--- config.mk ---
export PLATFORM = ihp-sg13g2
export DESIGN_NAME = bcd_time_counter
export DESIGN_NICKNAME = d
export VERILOG_FILES = /design/src/rtl/time_pkg.sv /design/src/rtl/bcd_digit_counter.sv /design/src/rtl/bcd_time_counter.sv
export SDC_FILE = /design/constraint.sdc
export NUM_CORES = 1
export LEC_CHECK = 0
export BUFFER_PORTS_ARGS = -buffer_cell sg13g2_buf_2
export CORE_MARGIN = 25
export CORE_UTILIZATION = 47
export DETAILED_ROUTE_END_ITERATION = 7
export PLACE_DENSITY = 0.78
export SETUP_SLACK_MARGIN = 0.4
export SYNTH_ARGS = -nofsm -noshare
export SYNTH_HDL_FRONTEND = slang
export SYNTH_SLANG_ARGS = --single-unit
--- constraint.sdc ---
create_clock -name clk -period 1.1 [get_ports clk]
set_input_delay 0.11 -clock clk [delete_from_list [all_inputs] [get_ports clk]]
set_output_delay 0.11 -clock clk [all_outputs]
set_load 0.005 [all_outputs]
--- src/rtl/time_pkg.sv ---
// Shared types and helpers for the BCD time-of-day counter.
//   bcd_digit_t : 4-bit BCD digit
//   time_t      : packed HH:MM + pm payload
//   time_valid  : range check of a candidate time for the given hour mode
package time_pkg;

   typedef logic [3:0] bcd_digit_t;

   localparam int unsigned HR_MODE_12   = 12;
   localparam int unsigned HR_MODE_24   = 24;
   localparam int unsigned MIN_TENS_MAX = 5;
   localparam int unsigned BCD_MAX      = 9;

   typedef struct packed {
      logic [1:0] hr_tens;
      bcd_digit_t hr_units;
      logic [2:0] min_tens;
      bcd_digit_t min_units;
      logic       pm;
   } time_t;

   // Digits must be legal BCD and the hour must sit in the mode's range.
   function automatic logic time_valid(time_t t, int unsigned mode);
      logic       digits_ok;
      logic [5:0] hour;
      digits_ok = (t.min_units <= 4'(BCD_MAX)) &&
                  (t.min_tens  <= 3'(MIN_TENS_MAX)) &&
                  (t.hr_units  <= 4'(BCD_MAX));
      hour = 6'(t.hr_tens) * 6'd10 + 6'(t.hr_units);
      if (mode == HR_MODE_12) begin
         return digits_ok && (hour >= 6'd1) && (hour <= 6'd12);
      end
      return digits_ok && (hour <= 6'd23);
   endfunction

endpackage

--- src/rtl/bcd_digit_counter.sv ---
// Single wrapping digit counter.
//   clk       : clock
//   clear     : synchronous clear to 0 (highest priority)
//   inc       : advance by one, wrapping MAX -> 0
//   load      : load load_val (beats inc)
//   load_val  : value for load
//   q         : registered digit
//   carry_out : combinational, high when q == MAX and inc
module bcd_digit_counter #(
   parameter int unsigned W   = 4,
   parameter int unsigned MAX = 9
) (
   input  logic         clk,
   input  logic         clear,
   input  logic         inc,
   input  logic         load,
   input  logic [W-1:0] load_val,
   output logic [W-1:0] q,
   output logic         carry_out
);

   assign carry_out = inc && (q == W'(MAX));

   // Digit register: clear > load > inc
   always_ff @(posedge clk) begin
      if (clear) begin
         q <= '0;
      end else if (load) begin
         q <= load_val;
      end else if (inc) begin
         q <= carry_out ? '0 : q + W'(1);
      end
   end

endmodule

--- src/rtl/bcd_time_counter.sv ---
// BCD HH:MM time-of-day counter with tick prescaler, validated load and
// midnight rollover pulse. Optional alarm enabled by macro BCD_TIME_ALARM_EN.
//   clk, reset          : clock, synchronous active-high reset
//   tick                : advance strobe, one minute per DIV ticks
//   load_valid/ready    : time-load handshake (ld_* digits, ld_pm)
//   load_err            : pulse, previous-cycle load (or alarm set) rejected
//   hr_*, min_*, pm     : current time
//   day_carry           : pulse on midnight rollover
//   alarm_set, al_*     : (alarm build) latch alarm time
//   alarm_hit           : (alarm build) pulse when an advance reaches the alarm
module bcd_time_counter
   import time_pkg::*;
#(
   parameter int unsigned DIV     = 1,
   parameter int unsigned HR_MODE = 24
) (
   input  logic       clk,
   input  logic       reset,
   input  logic       tick,
   input  logic       load_valid,
   output logic       load_ready,
   input  logic [1:0] ld_hr_tens,
   input  logic [3:0] ld_hr_units,
   input  logic [2:0] ld_min_tens,
   input  logic [3:0] ld_min_units,
   input  logic       ld_pm,
   output logic       load_err,
   output logic [1:0] hr_tens,
   output logic [3:0] hr_units,
   output logic [2:0] min_tens,
   output logic [3:0] min_units,
   output logic       pm,
   output logic       day_carry
`ifdef BCD_TIME_ALARM_EN
   ,
   input  logic       alarm_set,
   input  logic [1:0] al_hr_tens,
   input  logic [3:0] al_hr_units,
   input  logic [2:0] al_min_tens,
   input  logic [3:0] al_min_units,
   input  logic       al_pm,
   output logic       alarm_hit
`endif
);

   localparam int unsigned PW     = $clog2(DIV + 1);
   localparam bit          IS12   = (HR_MODE == HR_MODE_12);
   localparam logic [1:0]  HT_RST = IS12 ? 2'd1 : 2'd0;
   localparam logic [3:0]  HU_RST = IS12 ? 4'd2 : 4'd0;

   time_t         ld_t;
   logic          load_acc, load_ok, load_bad, err_c;
   logic          tick_eff, presc_hit, adv;
   logic [PW-1:0] presc;
   logic          mu_carry, mt_carry, hr_adv;
   logic [1:0]    hr_tens_n;
   logic [3:0]    hr_units_n;
   logic          pm_n, roll_c;

   // Ready follows reset directly so a request is never dropped outside reset.
   assign load_ready = ~reset;

   // Load candidate; pm is meaningless in 24h mode and forced low.
   always_comb begin
      ld_t.hr_tens   = ld_hr_tens;
      ld_t.hr_units  = ld_hr_units;
      ld_t.min_tens  = ld_min_tens;
      ld_t.min_units = ld_min_units;
      ld_t.pm        = IS12 ? ld_pm : 1'b0;
   end

   assign load_acc = load_valid & ~reset;
   assign load_ok  = load_acc & time_valid(ld_t, HR_MODE);
   assign load_bad = load_acc & ~time_valid(ld_t, HR_MODE);

   // A valid load swallows any same-cycle tick; an invalid one does not.
   assign tick_eff  = tick & ~reset & ~load_ok;
   assign presc_hit = (presc == PW'(DIV - 1));
   assign adv       = tick_eff & presc_hit;

   // Tick prescaler
   always_ff @(posedge clk) begin
      if (reset || load_ok) begin
         presc <= '0;
      end else if (tick_eff) begin
         presc <= presc_hit ? '0 : presc + PW'(1);
      end
   end

   // Minute digits
   bcd_digit_counter #(.W(4), .MAX(BCD_MAX)) u_min_units (
      .clk       (clk),
      .clear     (reset),
      .inc       (adv),
      .load      (load_ok),
      .load_val  (ld_min_units),
      .q         (min_units),
      .carry_out (mu_carry)
   );

   bcd_digit_counter #(.W(3), .MAX(MIN_TENS_MAX)) u_min_tens (
      .clk       (clk),
      .clear     (reset),
      .inc       (mu_carry),
      .load      (load_ok),
      .load_val  (ld_min_tens),
      .q         (min_tens),
      .carry_out (mt_carry)
   );

   assign hr_adv = mt_carry;

   // Hour pair next value; wrap depends on the tens digit and the mode.
   always_comb begin
      hr_tens_n  = hr_tens;
      hr_units_n = hr_units;
      pm_n       = pm;
      roll_c     = 1'b0;
      if (load_ok) begin
         hr_tens_n  = ld_t.hr_tens;
         hr_units_n = ld_t.hr_units;
         pm_n       = ld_t.pm;
      end else if (hr_adv) begin
         if (IS12) begin
            if (hr_tens == 2'd1 && hr_units == 4'd2) begin
               hr_tens_n  = 2'd0;
               hr_units_n = 4'd1;
            end else if (hr_tens == 2'd1 && hr_units == 4'd1) begin
               // 11:59 -> 12:00 flips the half-day; only PM->AM ends the day
               hr_units_n = 4'd2;
               pm_n       = ~pm;
               roll_c     = pm;
            end else if (hr_units == 4'(BCD_MAX)) begin
               hr_tens_n  = hr_tens + 2'd1;
               hr_units_n = 4'd0;
            end else begin
               hr_units_n = hr_units + 4'd1;
            end
         end else begin
            if (hr_tens == 2'd2 && hr_units == 4'd3) begin
               hr_tens_n  = 2'd0;
               hr_units_n = 4'd0;
               roll_c     = 1'b1;
            end else if (hr_units == 4'(BCD_MAX)) begin
               hr_tens_n  = hr_tens + 2'd1;
               hr_units_n = 4'd0;
            end else begin
               hr_units_n = hr_units + 4'd1;
            end
         end
      end
   end

   // Hour, pm and status pulse registers
   always_ff @(posedge clk) begin
      if (reset) begin
         hr_tens   <= HT_RST;
         hr_units  <= HU_RST;
         pm        <= 1'b0;
         day_carry <= 1'b0;
         load_err  <= 1'b0;
      end else begin
         hr_tens   <= hr_tens_n;
         hr_units  <= hr_units_n;
         pm        <= pm_n;
         day_carry <= roll_c;
         load_err  <= err_c;
      end
   end

`ifdef BCD_TIME_ALARM_EN
   time_t al_t, al_q, nxt_t;
   logic  al_en, al_ok, al_bad;

   // Alarm candidate and the time an advance would produce this cycle
   always_comb begin
      al_t.hr_tens    = al_hr_tens;
      al_t.hr_units   = al_hr_units;
      al_t.min_tens   = al_min_tens;
      al_t.min_units  = al_min_units;
      al_t.pm         = IS12 ? al_pm : 1'b0;
      nxt_t.hr_tens   = hr_tens_n;
      nxt_t.hr_units  = hr_units_n;
      nxt_t.min_tens  = mt_carry ? 3'd0 : (mu_carry ? min_tens + 3'd1 : min_tens);
      nxt_t.min_units = mu_carry ? 4'd0 : min_units + 4'd1;
      nxt_t.pm        = pm_n;
   end

   assign al_ok  = alarm_set & ~reset & time_valid(al_t, HR_MODE);
   assign al_bad = alarm_set & ~reset & ~time_valid(al_t, HR_MODE);
   assign err_c  = load_bad | al_bad;

   // Alarm register; compares against the alarm held before this cycle's set
   always_ff @(posedge clk) begin
      if (reset) begin
         al_en     <= 1'b0;
         al_q      <= '0;
         alarm_hit <= 1'b0;
      end else begin
         alarm_hit <= adv & al_en & (nxt_t == al_q);
         if (al_ok) begin
            al_q  <= al_t;
            al_en <= 1'b1;
         end
      end
   end
`else
   assign err_c = load_bad;
`endif

endmodule
==> results of run 1 <==
[flip-flops by register name, indices dropped and copies added (netlist names)]
signal         flops
hr_units           4
day_carry          1
hr_tens            2
u_min_units.q      4
load_err           1
u_min_tens.q       3
[kinds of logic after synthesis]
| kind of cell | share of synthesized area |
|---|---|
| compound gates | 0.104 |
| simple gates | 0.338 |
| flops | 0.405 |
| xor+xnor | 0.0320 |
| other cells | 0.00801 |
| buf+inv | 0.0621 |
| mux | 0.0501 |
[metal layers]
metal | vias up | share of wire | GRT usage
Metal4 | 0 | 0.10 | 0
Metal1 | 591 | - | -
Metal5 | - | 0 | 0
Metal2 | 552 | 0.49 | 0.151
Metal3 | 87 | 0.40 | 0.0806
[cells in the mapped netlist]
master / instances / area, um^2
buf_1: 3 / 21.8
nor4_1: 3 / 32.7
buf_2: 1 / 9.07
buf_4: 1 / 14.5
a21oi_2: 1 / 14.5
nor2_2: 1 / 10.9
nand2b_2: 1 / 14.5
o21ai_1: 8 / 72.6
nor2b_2: 1 / 12.7
a221oi_1: 2 / 29.0
nand4_1: 1 / 10.9
a21oi_1: 8 / 72.6
tiehi: 1 / 7.26
and2_1: 3 / 27.2
or2_1: 1 / 9.07
dfrbpq_1: 15 / 735
xnor2_1: 3 / 43.5
nor2_1: 21 / 152
or2_2: 1 / 10.9
nand2b_1: 2 / 18.1
nand2_1: 8 / 58.1
buf_8: 1 / 23.6
nor4_2: 1 / 21.8
tielo: 1 / 7.26
xor2_1: 1 / 14.5
nand2_2: 1 / 10.9
or4_1: 1 / 14.5
inv_1: 8 / 43.5
nand3_1: 3 / 27.2
mux2_1: 5 / 90.7
nor3_1: 16 / 145
nor2b_1: 4 / 36.3
[cells in the final DEF, fill, tap and decap left out, drive strengths merged, types with 2 or more instances in the layout]
cell type,netlist,layout
a21oi,9,9
a221oi,2,2
and2,3,3
buf,6,72
dfrbpq,15,15
inv,8,9
mux2,5,5
nand2,9,9
nand2b,3,3
nand3,3,3
nor2,22,22
nor2b,5,5
nor3,16,16
nor4,4,4
o21ai,8,8
or2,2,2
tiehi,1,15
xnor2,3,3
[power groups by stage]
stage          Clock, mW  Combinational [mW]  Sequential, mW
3_3_place_gp           0               0.146           0.788
4_1_cts            0.253               0.180           0.777
3_5_place_dp           0               0.151           0.789
6_report           0.251               0.195           0.781
5_1_grt            0.283               0.214           0.782
2_1_floorplan          0              0.0753           0.792
[timing repair]
action,in CTS,in global routing
setup buffers,10,1
pin swaps,14,9
gates resized for setup,30,18
endpoints found under the setup margin,18,23
[critical path: stages (launching register included)]
cell      delay [ns]
dfrbpq_2        0.21
nor2_2          0.08
nand4_1         0.16
buf_1           0.12
nor4_2          0.17
nand2_1         0.09
mux2_1          0.13
a21oi_1         0.07
[through the flow]
step	cell area (um^2)	cells	hold WS (ns)	total power, mW
2_1_floorplan	1940	142	0.219	0.867
3_3_place_gp	2320	190	0.294	0.934
3_5_place_dp	2320	190	0.301	0.940
4_1_cts	2650	208	0.103	1.21
5_1_grt	2780	209	0.0933	1.28
6_report	2780	209	0.105	1.23
[layout make-up]
class / instances / area, um^2
clock buffer: 7 / 59.9
clock inverter: 1 / 5.44
fill: 159 / 938
inverter: 8 / 43.5
multi-input combinational: 97 / 1090
sequential: 15 / 748
tie: 16 / 116
timing repair buffer: 65 / 719
[how the worst max path moves through the flow]
stage / start / end / slack (ns) / cells after the start
floorplan: u_min_units.q[3]$_SDFFE_PP0P_ / hr_tens[1]$_SDFFE_PP0P_ / 0.03 / 7
global placement: u_min_units.q[0]$_SDFFE_PP0P_ / hr_units[2]$_SDFFE_PP0P_ / -0.02 / 6
detailed placement: u_min_units.q[0]$_SDFFE_PP0P_ / hr_units[2]$_SDFFE_PP0P_ / -0.09 / 6
CTS: u_min_units.q[3]$_SDFFE_PP0P_ / hr_tens[0]$_SDFFE_PP0P_ / -0.05 / 7
global route: u_min_units.q[1]$_SDFFE_PP0P_ / hr_tens[0]$_SDFFE_PP0P_ / -0.18 / 7
finish: u_min_units.q[1]$_SDFFE_PP0P_ / hr_tens[0]$_SDFFE_PP0P_ / -0.06 / 7
==> impl_metrics.yaml, run 1 <==
outcome:
  status: "finished with violations"
  violations: "negative setup slack"
floorplan:
  die_y_um: 112
  die-area_um2: 12600
  start_util: 0.488
  rows: 16
  num_io_pins: 35
  core_um2: 3720
  die-width_um: 112
  taps: 0
cts:
  cts_sinks: 15
  cts_made_buffers: 5
  h-tree-depth: 2
  clkTransAtPathRegs_ns: 0.06
  cts_hold_buffers: 0
  tritoncts: "built"
  clock_latency_ns: 0.19
  cts_buffer_depth: 2
  cts_root_buf: "buf_2"
finish:
  syn_to_final_growth_pct: 53.3
  nNetsFinal: 226
  layout-drive-gt1-share: 0.431
  postLayoutCoreUtil: 0.748
  n_antenna_cell: 0
sta:
  slew_viol_final: 0
  tns_ns: -0.357
  max_freq_mhz: 862
  hold_violations: 0
  setup_violations: 10
  drv_fanout: 0
  rsz0062_at_grt: "yes"
  finalWorstSetupSlack_ns: -0.0600
  skew_ns: 0.00776
  layout_min_cycle_time_ns: 1.16
  max_slew.worst_pin.slew_ns: 0.194
  timing.final.crit_share: 1.05
  relSlewSlack: 0.923
global_routing:
  first_global_vias: 1231
  grt_max_degree: 8
  antenna_found_initial: 0
  grt-ovfl-total: 0
  gr-usage-all-layers: 0.0558
  grt_pass1_wl_um: 7680
placed_design:
  portBuffers: 32
  place_congestion: 0.540
  dpl.hpwl_um: 3620
  place_ws_ns: -0.0936
logic_synthesis:
  seq_area_frac_synth: 0.405
  synthCells: 128
  syn_area_per_cell_um2: 14.2
  ys_ff_latch: 15
  yosysWarnings: 1
  ys_types: 32
  synth_area_um2: 1810
detailed_routing:
  drt_first_pass_iters: 4
  drtIter0Drc: 104
  totalWireLength_um: 5250
  drc: 0
  drtAntennaViolNets: 0
  wl_metal4_um: 548
  drt-metal2-wl_um: 2590
  avgViaCountPerCell: 5.89
  wl_metal3_um: 2110
  vias: 1230
  drt-wirelength-per-cell_um: 25.1
min_path:
  hold_end: "u_min_units.q[0]$_SDFFE_PP0P_"
  hold_start: "ld_min_units[0]"
  min_path_cells: 3
  hold_class: "input pin to register"
critical_path:
  r2r_slack_ns: -0.06
  reg2reg_depth: 7
  reg2reg_to: "hr_tens[0]$_SDFFE_PP0P_"
  crit_arrival_ns: 1.22
  critPathCaptureType: "register"
  crit_path_max_fanout: 3
  cp-start-kind: "register"
  cp.required_ns: 1.16
  worstReg2RegStart: "u_min_units.q[1]$_SDFFE_PP0P_"
  crit_type: "register to register"
power:
  switching_power_mw: 0.246
  ir_worst_vdd_uv: 3120
  powerDensity_nw_per_um2: 442
  pwr-share-seq: 0.636
  leakagePower_nw: 80.1
  combPwrFrac: 0.159
  p_int_mw: 0.982
  p_sw_frac: 0.201
  clock_power_share: 0.205
flow_run:
  drv_cap: 0
No activity file was read; power rests on OpenSTA's default activity.
==> inputs of run 2 (changes only) <==
--- a/config.mk
+++ b/config.mk
@@ -9,8 +9,9 @@
 export CORE_MARGIN = 25
 export CORE_UTILIZATION = 47
 export DETAILED_ROUTE_END_ITERATION = 7
-export PLACE_DENSITY = 0.78
+export PLACE_DENSITY = 0.77
 export SETUP_SLACK_MARGIN = 0.4
+export SKIP_LAST_GASP = 1
 export SYNTH_ARGS = -nofsm -noshare
 export SYNTH_HDL_FRONTEND = slang
 export SYNTH_SLANG_ARGS = --single-unit
==> impl_metrics.yaml, run 2 (synthesis gave the netlist of run 1 again) <==
critical_path:
  cp.required_ns: 1.17
  crit_arrival_ns: 1.21
  crit_path_max_fanout: 3
  critPathCaptureType: "register"
  crit_type: "register to register"
  cp-start-kind: "register"
  reg2reg_depth: 7
cts:
  cts_sinks: 15
  cts_hold_buffers: 0
  cts_root_buf: "buf_2"
  cts_made_buffers: 5
  tritoncts: "built"
  h-tree-depth: 2
  clock_latency_ns: 0.19
  clkTransAtPathRegs_ns: 0.06
  cts_buffer_depth: 2
sta:
  slew_viol_final: 0
  timing.final.crit_share: 1.04
  max_slew.worst_pin.slew_ns: 0.182
  finalWorstSetupSlack_ns: -0.0392
  relSlewSlack: 0.927
  max_freq_mhz: 878
  skew_ns: 0.00945
  hold_violations: 0
  drv_fanout: 0
  setup_violations: 2
  rsz0062_at_grt: "yes"
  layout_min_cycle_time_ns: 1.14
power:
  power_mw: 1.21
  powerDensity_nw_per_um2: 460
  ir_worst_vdd_uv: 5750
  leakagePower_nw: 86.4
detailed_routing:
  drt-wirelength-per-cell_um: 22.2
  totalWireLength_um: 4490
  drc: 0
  drt_first_pass_iters: 4
  drtAntennaViolNets: 0
  avgViaCountPerCell: 5.23
  vias: 1056
  drtIter0Drc: 61
global_routing:
  antenna_found_initial: 0
  grt-ovfl-total: 0
  grt_max_degree: 9
  first_global_vias: 1080
  grt_pass1_wl_um: 6850
  gr-usage-all-layers: 0.0506
floorplan:
  die-width_um: 112
  die_y_um: 112
  start_util: 0.488
  die-area_um2: 12600
  rows: 16
  core_um2: 3720
  num_io_pins: 35
  taps: 0
min_path:
  hold_class: "input pin to register"
  min_path_cells: 3
outcome:
  violations: "negative setup slack"
  status: "finished with violations"
finish:
  reg_top3: "hr_units: 4 flops, u_min_units.q: 4 flops, u_min_tens.q: 3 flops"
  n_antenna_cell: 0
  fill_cells: 185
  layout_commonest_cell: "buf_2"
  nNetsFinal: 219
  regArea_um2: 749
  multi_input_area_um2: 1040
  layout_common_cells: "buf_2 (44), tiehi (15), nor2_1 (13), buf_1 (13), nor3_1 (12)"
  syn_to_final_growth_pct: 44.6
  instances_no_fill: 202
  layout-drive-gt1-share: 0.426
placed_design:
  portBuffers: 32
  dpl.hpwl_um: 3390
  place_congestion: 0.545
  place_inst: 190
flow_run:
  drv_cap: 0
[run 2: cell count changes in the layout (fill, tap and decap cells not counted), moves of 2 or more]
cell	previous run	this run
buf_1	19	13
buf_16	2	0
buf_4	0	2
nor3_1	6	12
nor3_2	10	4
[run 2: worst paths after layout]
| kind | from | endpoint | slack [ns] |
|---|---|---|---|
| setup / recovery | u_min_units.q[0]$_SDFFE_PP0P_ | hr_tens[1]$_SDFFE_PP0P_ | -0.04 |
| setup reg to reg | u_min_units.q[0]$_SDFFE_PP0P_ | hr_tens[1]$_SDFFE_PP0P_ | -0.04 |
| hold / removal | ld_min_units[0] | u_min_units.q[0]$_SDFFE_PP0P_ | 0.09 |
| hold reg to reg | hr_tens[0]$_SDFFE_PP0P_ | hr_tens[0]$_SDFFE_PP0P_ | 0.43 |
[run 2: layer usage]
metal   global-route usage  wire (um)  share of wire
Metal4                   0         97          0.022
Metal2               0.139       2590           0.58
Metal3              0.0719       1800           0.40
Metal5                   0          0              0
[run 2: repair_timing]
item | 4_1_cts | 5_1_grt
gates cloned | 0 | 0
endpoints found under the setup margin | 18 | 22
setup buffers | 2 | 2
pin swaps | 6 | 7
resized for setup | 15 | 25
[run 2: cell type report]
class                           instances  share of cell area
Sequential cell                        15               0.286
Multi-Input combinational cell         97               0.398
Inverter                                8              0.0166
Clock buffer                            7              0.0228
Clock inverter                          1             0.00208
Timing Repair Buffer                   58               0.230
Tie cell                               16              0.0443
[run 2: worst max-delay path: stages, from the launching register on]
cell	delay, ns
dfrbpq_2	0.20
and2_2	0.12
nand4_1	0.14
buf_1	0.12
nor4_2	0.15
mux2_1	0.21
nand2_2	0.04
a21oi_2	0.04
[run 2: power by group]
part	total, mW	switching, mW	internal [mW]
logic	0.177	0.0856	0.0910
clock network	0.249	0.136	0.113
registers	0.781	0.0123	0.769
[run 2: stage by stage]
stage | utilization | instance area [um^2] | setup WS (ns) | TNS, ns | hold slack, ns
2_1_floorplan | - | 1940 | 0.0294 | 0 | 0.219
4_1_cts | 0.669 | 2490 | 0.0216 | 0 | 0.0992
3_3_place_gp | 0.625 | 2320 | -0.0361 | -0.0802 | 0.291
3_5_place_dp | 0.625 | 2320 | -0.0550 | -0.133 | 0.307
5_1_grt | 0.706 | 2620 | -0.138 | -0.643 | 0.0687
6_report | 0.706 | 2620 | -0.0392 | -0.0702 | 0.0888
==> inputs of run 3 (changes only) <==
--- a/config.mk
+++ b/config.mk
@@ -7,9 +7,8 @@
 export LEC_CHECK = 0
 export BUFFER_PORTS_ARGS = -buffer_cell sg13g2_buf_2
 export CORE_MARGIN = 25
-export CORE_UTILIZATION = 47
+export CORE_UTILIZATION = 35
 export DETAILED_ROUTE_END_ITERATION = 7
-export PLACE_DENSITY = 0.77
 export SETUP_SLACK_MARGIN = 0.4
 export SKIP_LAST_GASP = 1
 export SYNTH_ARGS = -nofsm -noshare
==> impl_metrics.yaml, run 3 (synthesis gave the netlist of run 1 again) <==
critical_path:
  critPathCaptureType: "register"
  reg2reg_to: "hr_units[1]$_SDFFE_PP0P_"
  slowest_stage: "dfrbpq_2"
  startpoint: "u_min_units.q[3]$_SDFFE_PP0P_"
  cp-start-kind: "register"
  crit_path_max_fanout: 6
  worstPathCellList: "nor2b_2, nand4_1, buf_2, buf_4, nor2_2, mux2_1, nor2_2, nor3_1"
  crit_type: "register to register"
  crit_arrival_ns: 1.13
  r2r_slack_ns: 0.03
  worstReg2RegStart: "u_min_units.q[3]$_SDFFE_PP0P_"
  worstSetupEndpoint: "hr_units[1]$_SDFFE_PP0P_"
  path_common_cell: "nor2_2"
  reg2reg_depth: 8
  cp.required_ns: 1.16
  slowest_delay_ns: 0.18
finish:
  layout_common_cells: "buf_2 (34), buf_1 (24), nor2_2 (15), tiehi (15)"
  regArea_um2: 742
  syn_to_final_growth_pct: 57.9
  postLayoutCoreUtil: 0.588
  multi_input_area_um2: 1080
  nNetsFinal: 230
  layout_commonest_cell: "buf_2"
  layout-drive-gt1-share: 0.418
  instances_no_fill: 213
  reg_top3: "hr_units: 4 flops, u_min_units.q: 4 flops, u_min_tens.q: 3 flops"
  fill_cells: 267
  n_antenna_cell: 0
cts:
  tritoncts: "built"
  cts_root_buf: "buf_4"
  clock_latency_ns: 0.18
  h-tree-depth: 2
  clkTransAtPathRegs_ns: 0.04
  cts_sinks: 15
  cts_buffer_depth: 2
  cts_made_buffers: 5
  cts_hold_buffers: 0
sta:
  max_freq_mhz: 937
  layout_min_cycle_time_ns: 1.07
  rsz0062_at_grt: "yes"
  hold_violations: 0
  skew_ns: 0.00419
  drv_fanout: 0
  slew_viol_final: 0
  timing.final.crit_share: 0.970
  setup_violations: 0
  relSlewSlack: 0.926
  worst_hold_slack_ns: 0.0923
  max_slew.worst_pin.slew_ns: 0.187
power:
  combPwrFrac: 0.165
  switching_power_mw: 0.251
  clock_power_share: 0.248
  leakagePower_nw: 146
  ir_worst_vdd_uv: 2590
  powerDensity_nw_per_um2: 466
  pwr-share-seq: 0.587
  p_sw_frac: 0.188
  p_int_mw: 1.08
global_routing:
  gr-usage-all-layers: 0.0436
  first_global_vias: 1087
  antenna_found_initial: 0
  grt_max_degree: 9
  grt-ovfl-total: 0
  grt_pass1_wl_um: 6880
floorplan:
  rows: 18
  num_io_pins: 35
  die-area_um2: 14900
  core_um2: 4870
  taps: 0
  die-width_um: 122
  start_util: 0.372
  die_y_um: 122
flow_run:
  drv_cap: 0
detailed_routing:
  drc: 0
  avgViaCountPerCell: 5.27
  drt-wirelength-per-cell_um: 22.5
  drt_first_pass_iters: 4
  drtAntennaViolNets: 0
  totalWireLength_um: 4800
  vias: 1122
  drtIter0Drc: 57
min_path:
  min_path_cells: 3
  hold_start: "ld_min_tens[0]"
  hold_class: "input pin to register"
placed_design:
  place_congestion: 0.518
  portBuffers: 32
  dpl.hpwl_um: 3470
  place_inst: 189
outcome:
  status: "completed"
-- run 3: worst max-delay path, delay by kind of cell, from the launching register on --
family / cells / cell delay (ns)
and+or+nand+nor: 5 / 0.39
buffers and inverters: 2 / 0.20
DFF: 1 / 0.18
muxes: 1 / 0.18
-- run 3: power by group through the flow --
stage	Combinational (mW)	Clock [mW]	Sequential, mW
after detailed placement	0.150	0	0.788
after CTS	0.180	0.343	0.780
final	0.220	0.331	0.782
after global placement	0.147	0	0.788
after floorplan	0.0753	0	0.792
after global routing	0.239	0.373	0.784
-- run 3: area by class of cell --
class	count	area share
multi-input combinational	97	0.377
clock inverter	1	0.00190
clock buffer	7	0.0304
inverter	8	0.0159
sequential	15	0.259
timing repair buffer	69	0.275
tie	16	0.0406
-- run 3: worst min path at each step --
| stage | to | slack [ns] |
|---|---|---|
| 3_5_place_dp | load_err$_SDFF_PP0_ | 0.30 |
| 3_3_place_gp | load_err$_SDFF_PP0_ | 0.30 |
| 6_report | u_min_tens.q[0]$_SDFFE_PP0P_ | 0.09 |
| 4_1_cts | u_min_tens.q[0]$_SDFFE_PP0P_ | 0.08 |
| 2_1_floorplan | load_err$_SDFF_PP0_ | 0.22 |
| 5_1_grt | u_min_tens.q[0]$_SDFFE_PP0P_ | 0.08 |
-- run 3: layer usage --
layer   vias up  track usage  wire length [um]
Metal3       39       0.0689              2030
Metal5        -            0                 0
Metal1      596            -                 -
Metal2      487        0.110              2580
Metal4        0            0               188
-- run 3: through the flow --
stage          cell area, um^2  TNS (ns)  setup slack (ns)  power (mW)
6_report                  2860         0            0.0326        1.33
5_1_grt                   2860    -0.219           -0.0483        1.40
4_1_cts                   2660         0            0.0468        1.30
3_5_place_dp              2320   -0.0557           -0.0345       0.938
3_3_place_gp              2320   -0.0124           -0.0124       0.935
2_1_floorplan             1940         0            0.0294       0.867
-- run 3: timing repair --
| action | CTS | global route |
|---|---|---|
| setup buffers | 5 | 11 |
| pin swaps | 15 | 8 |
| setup endpoints to repair | 17 | 18 |
| gates resized for setup | 34 | 15 |
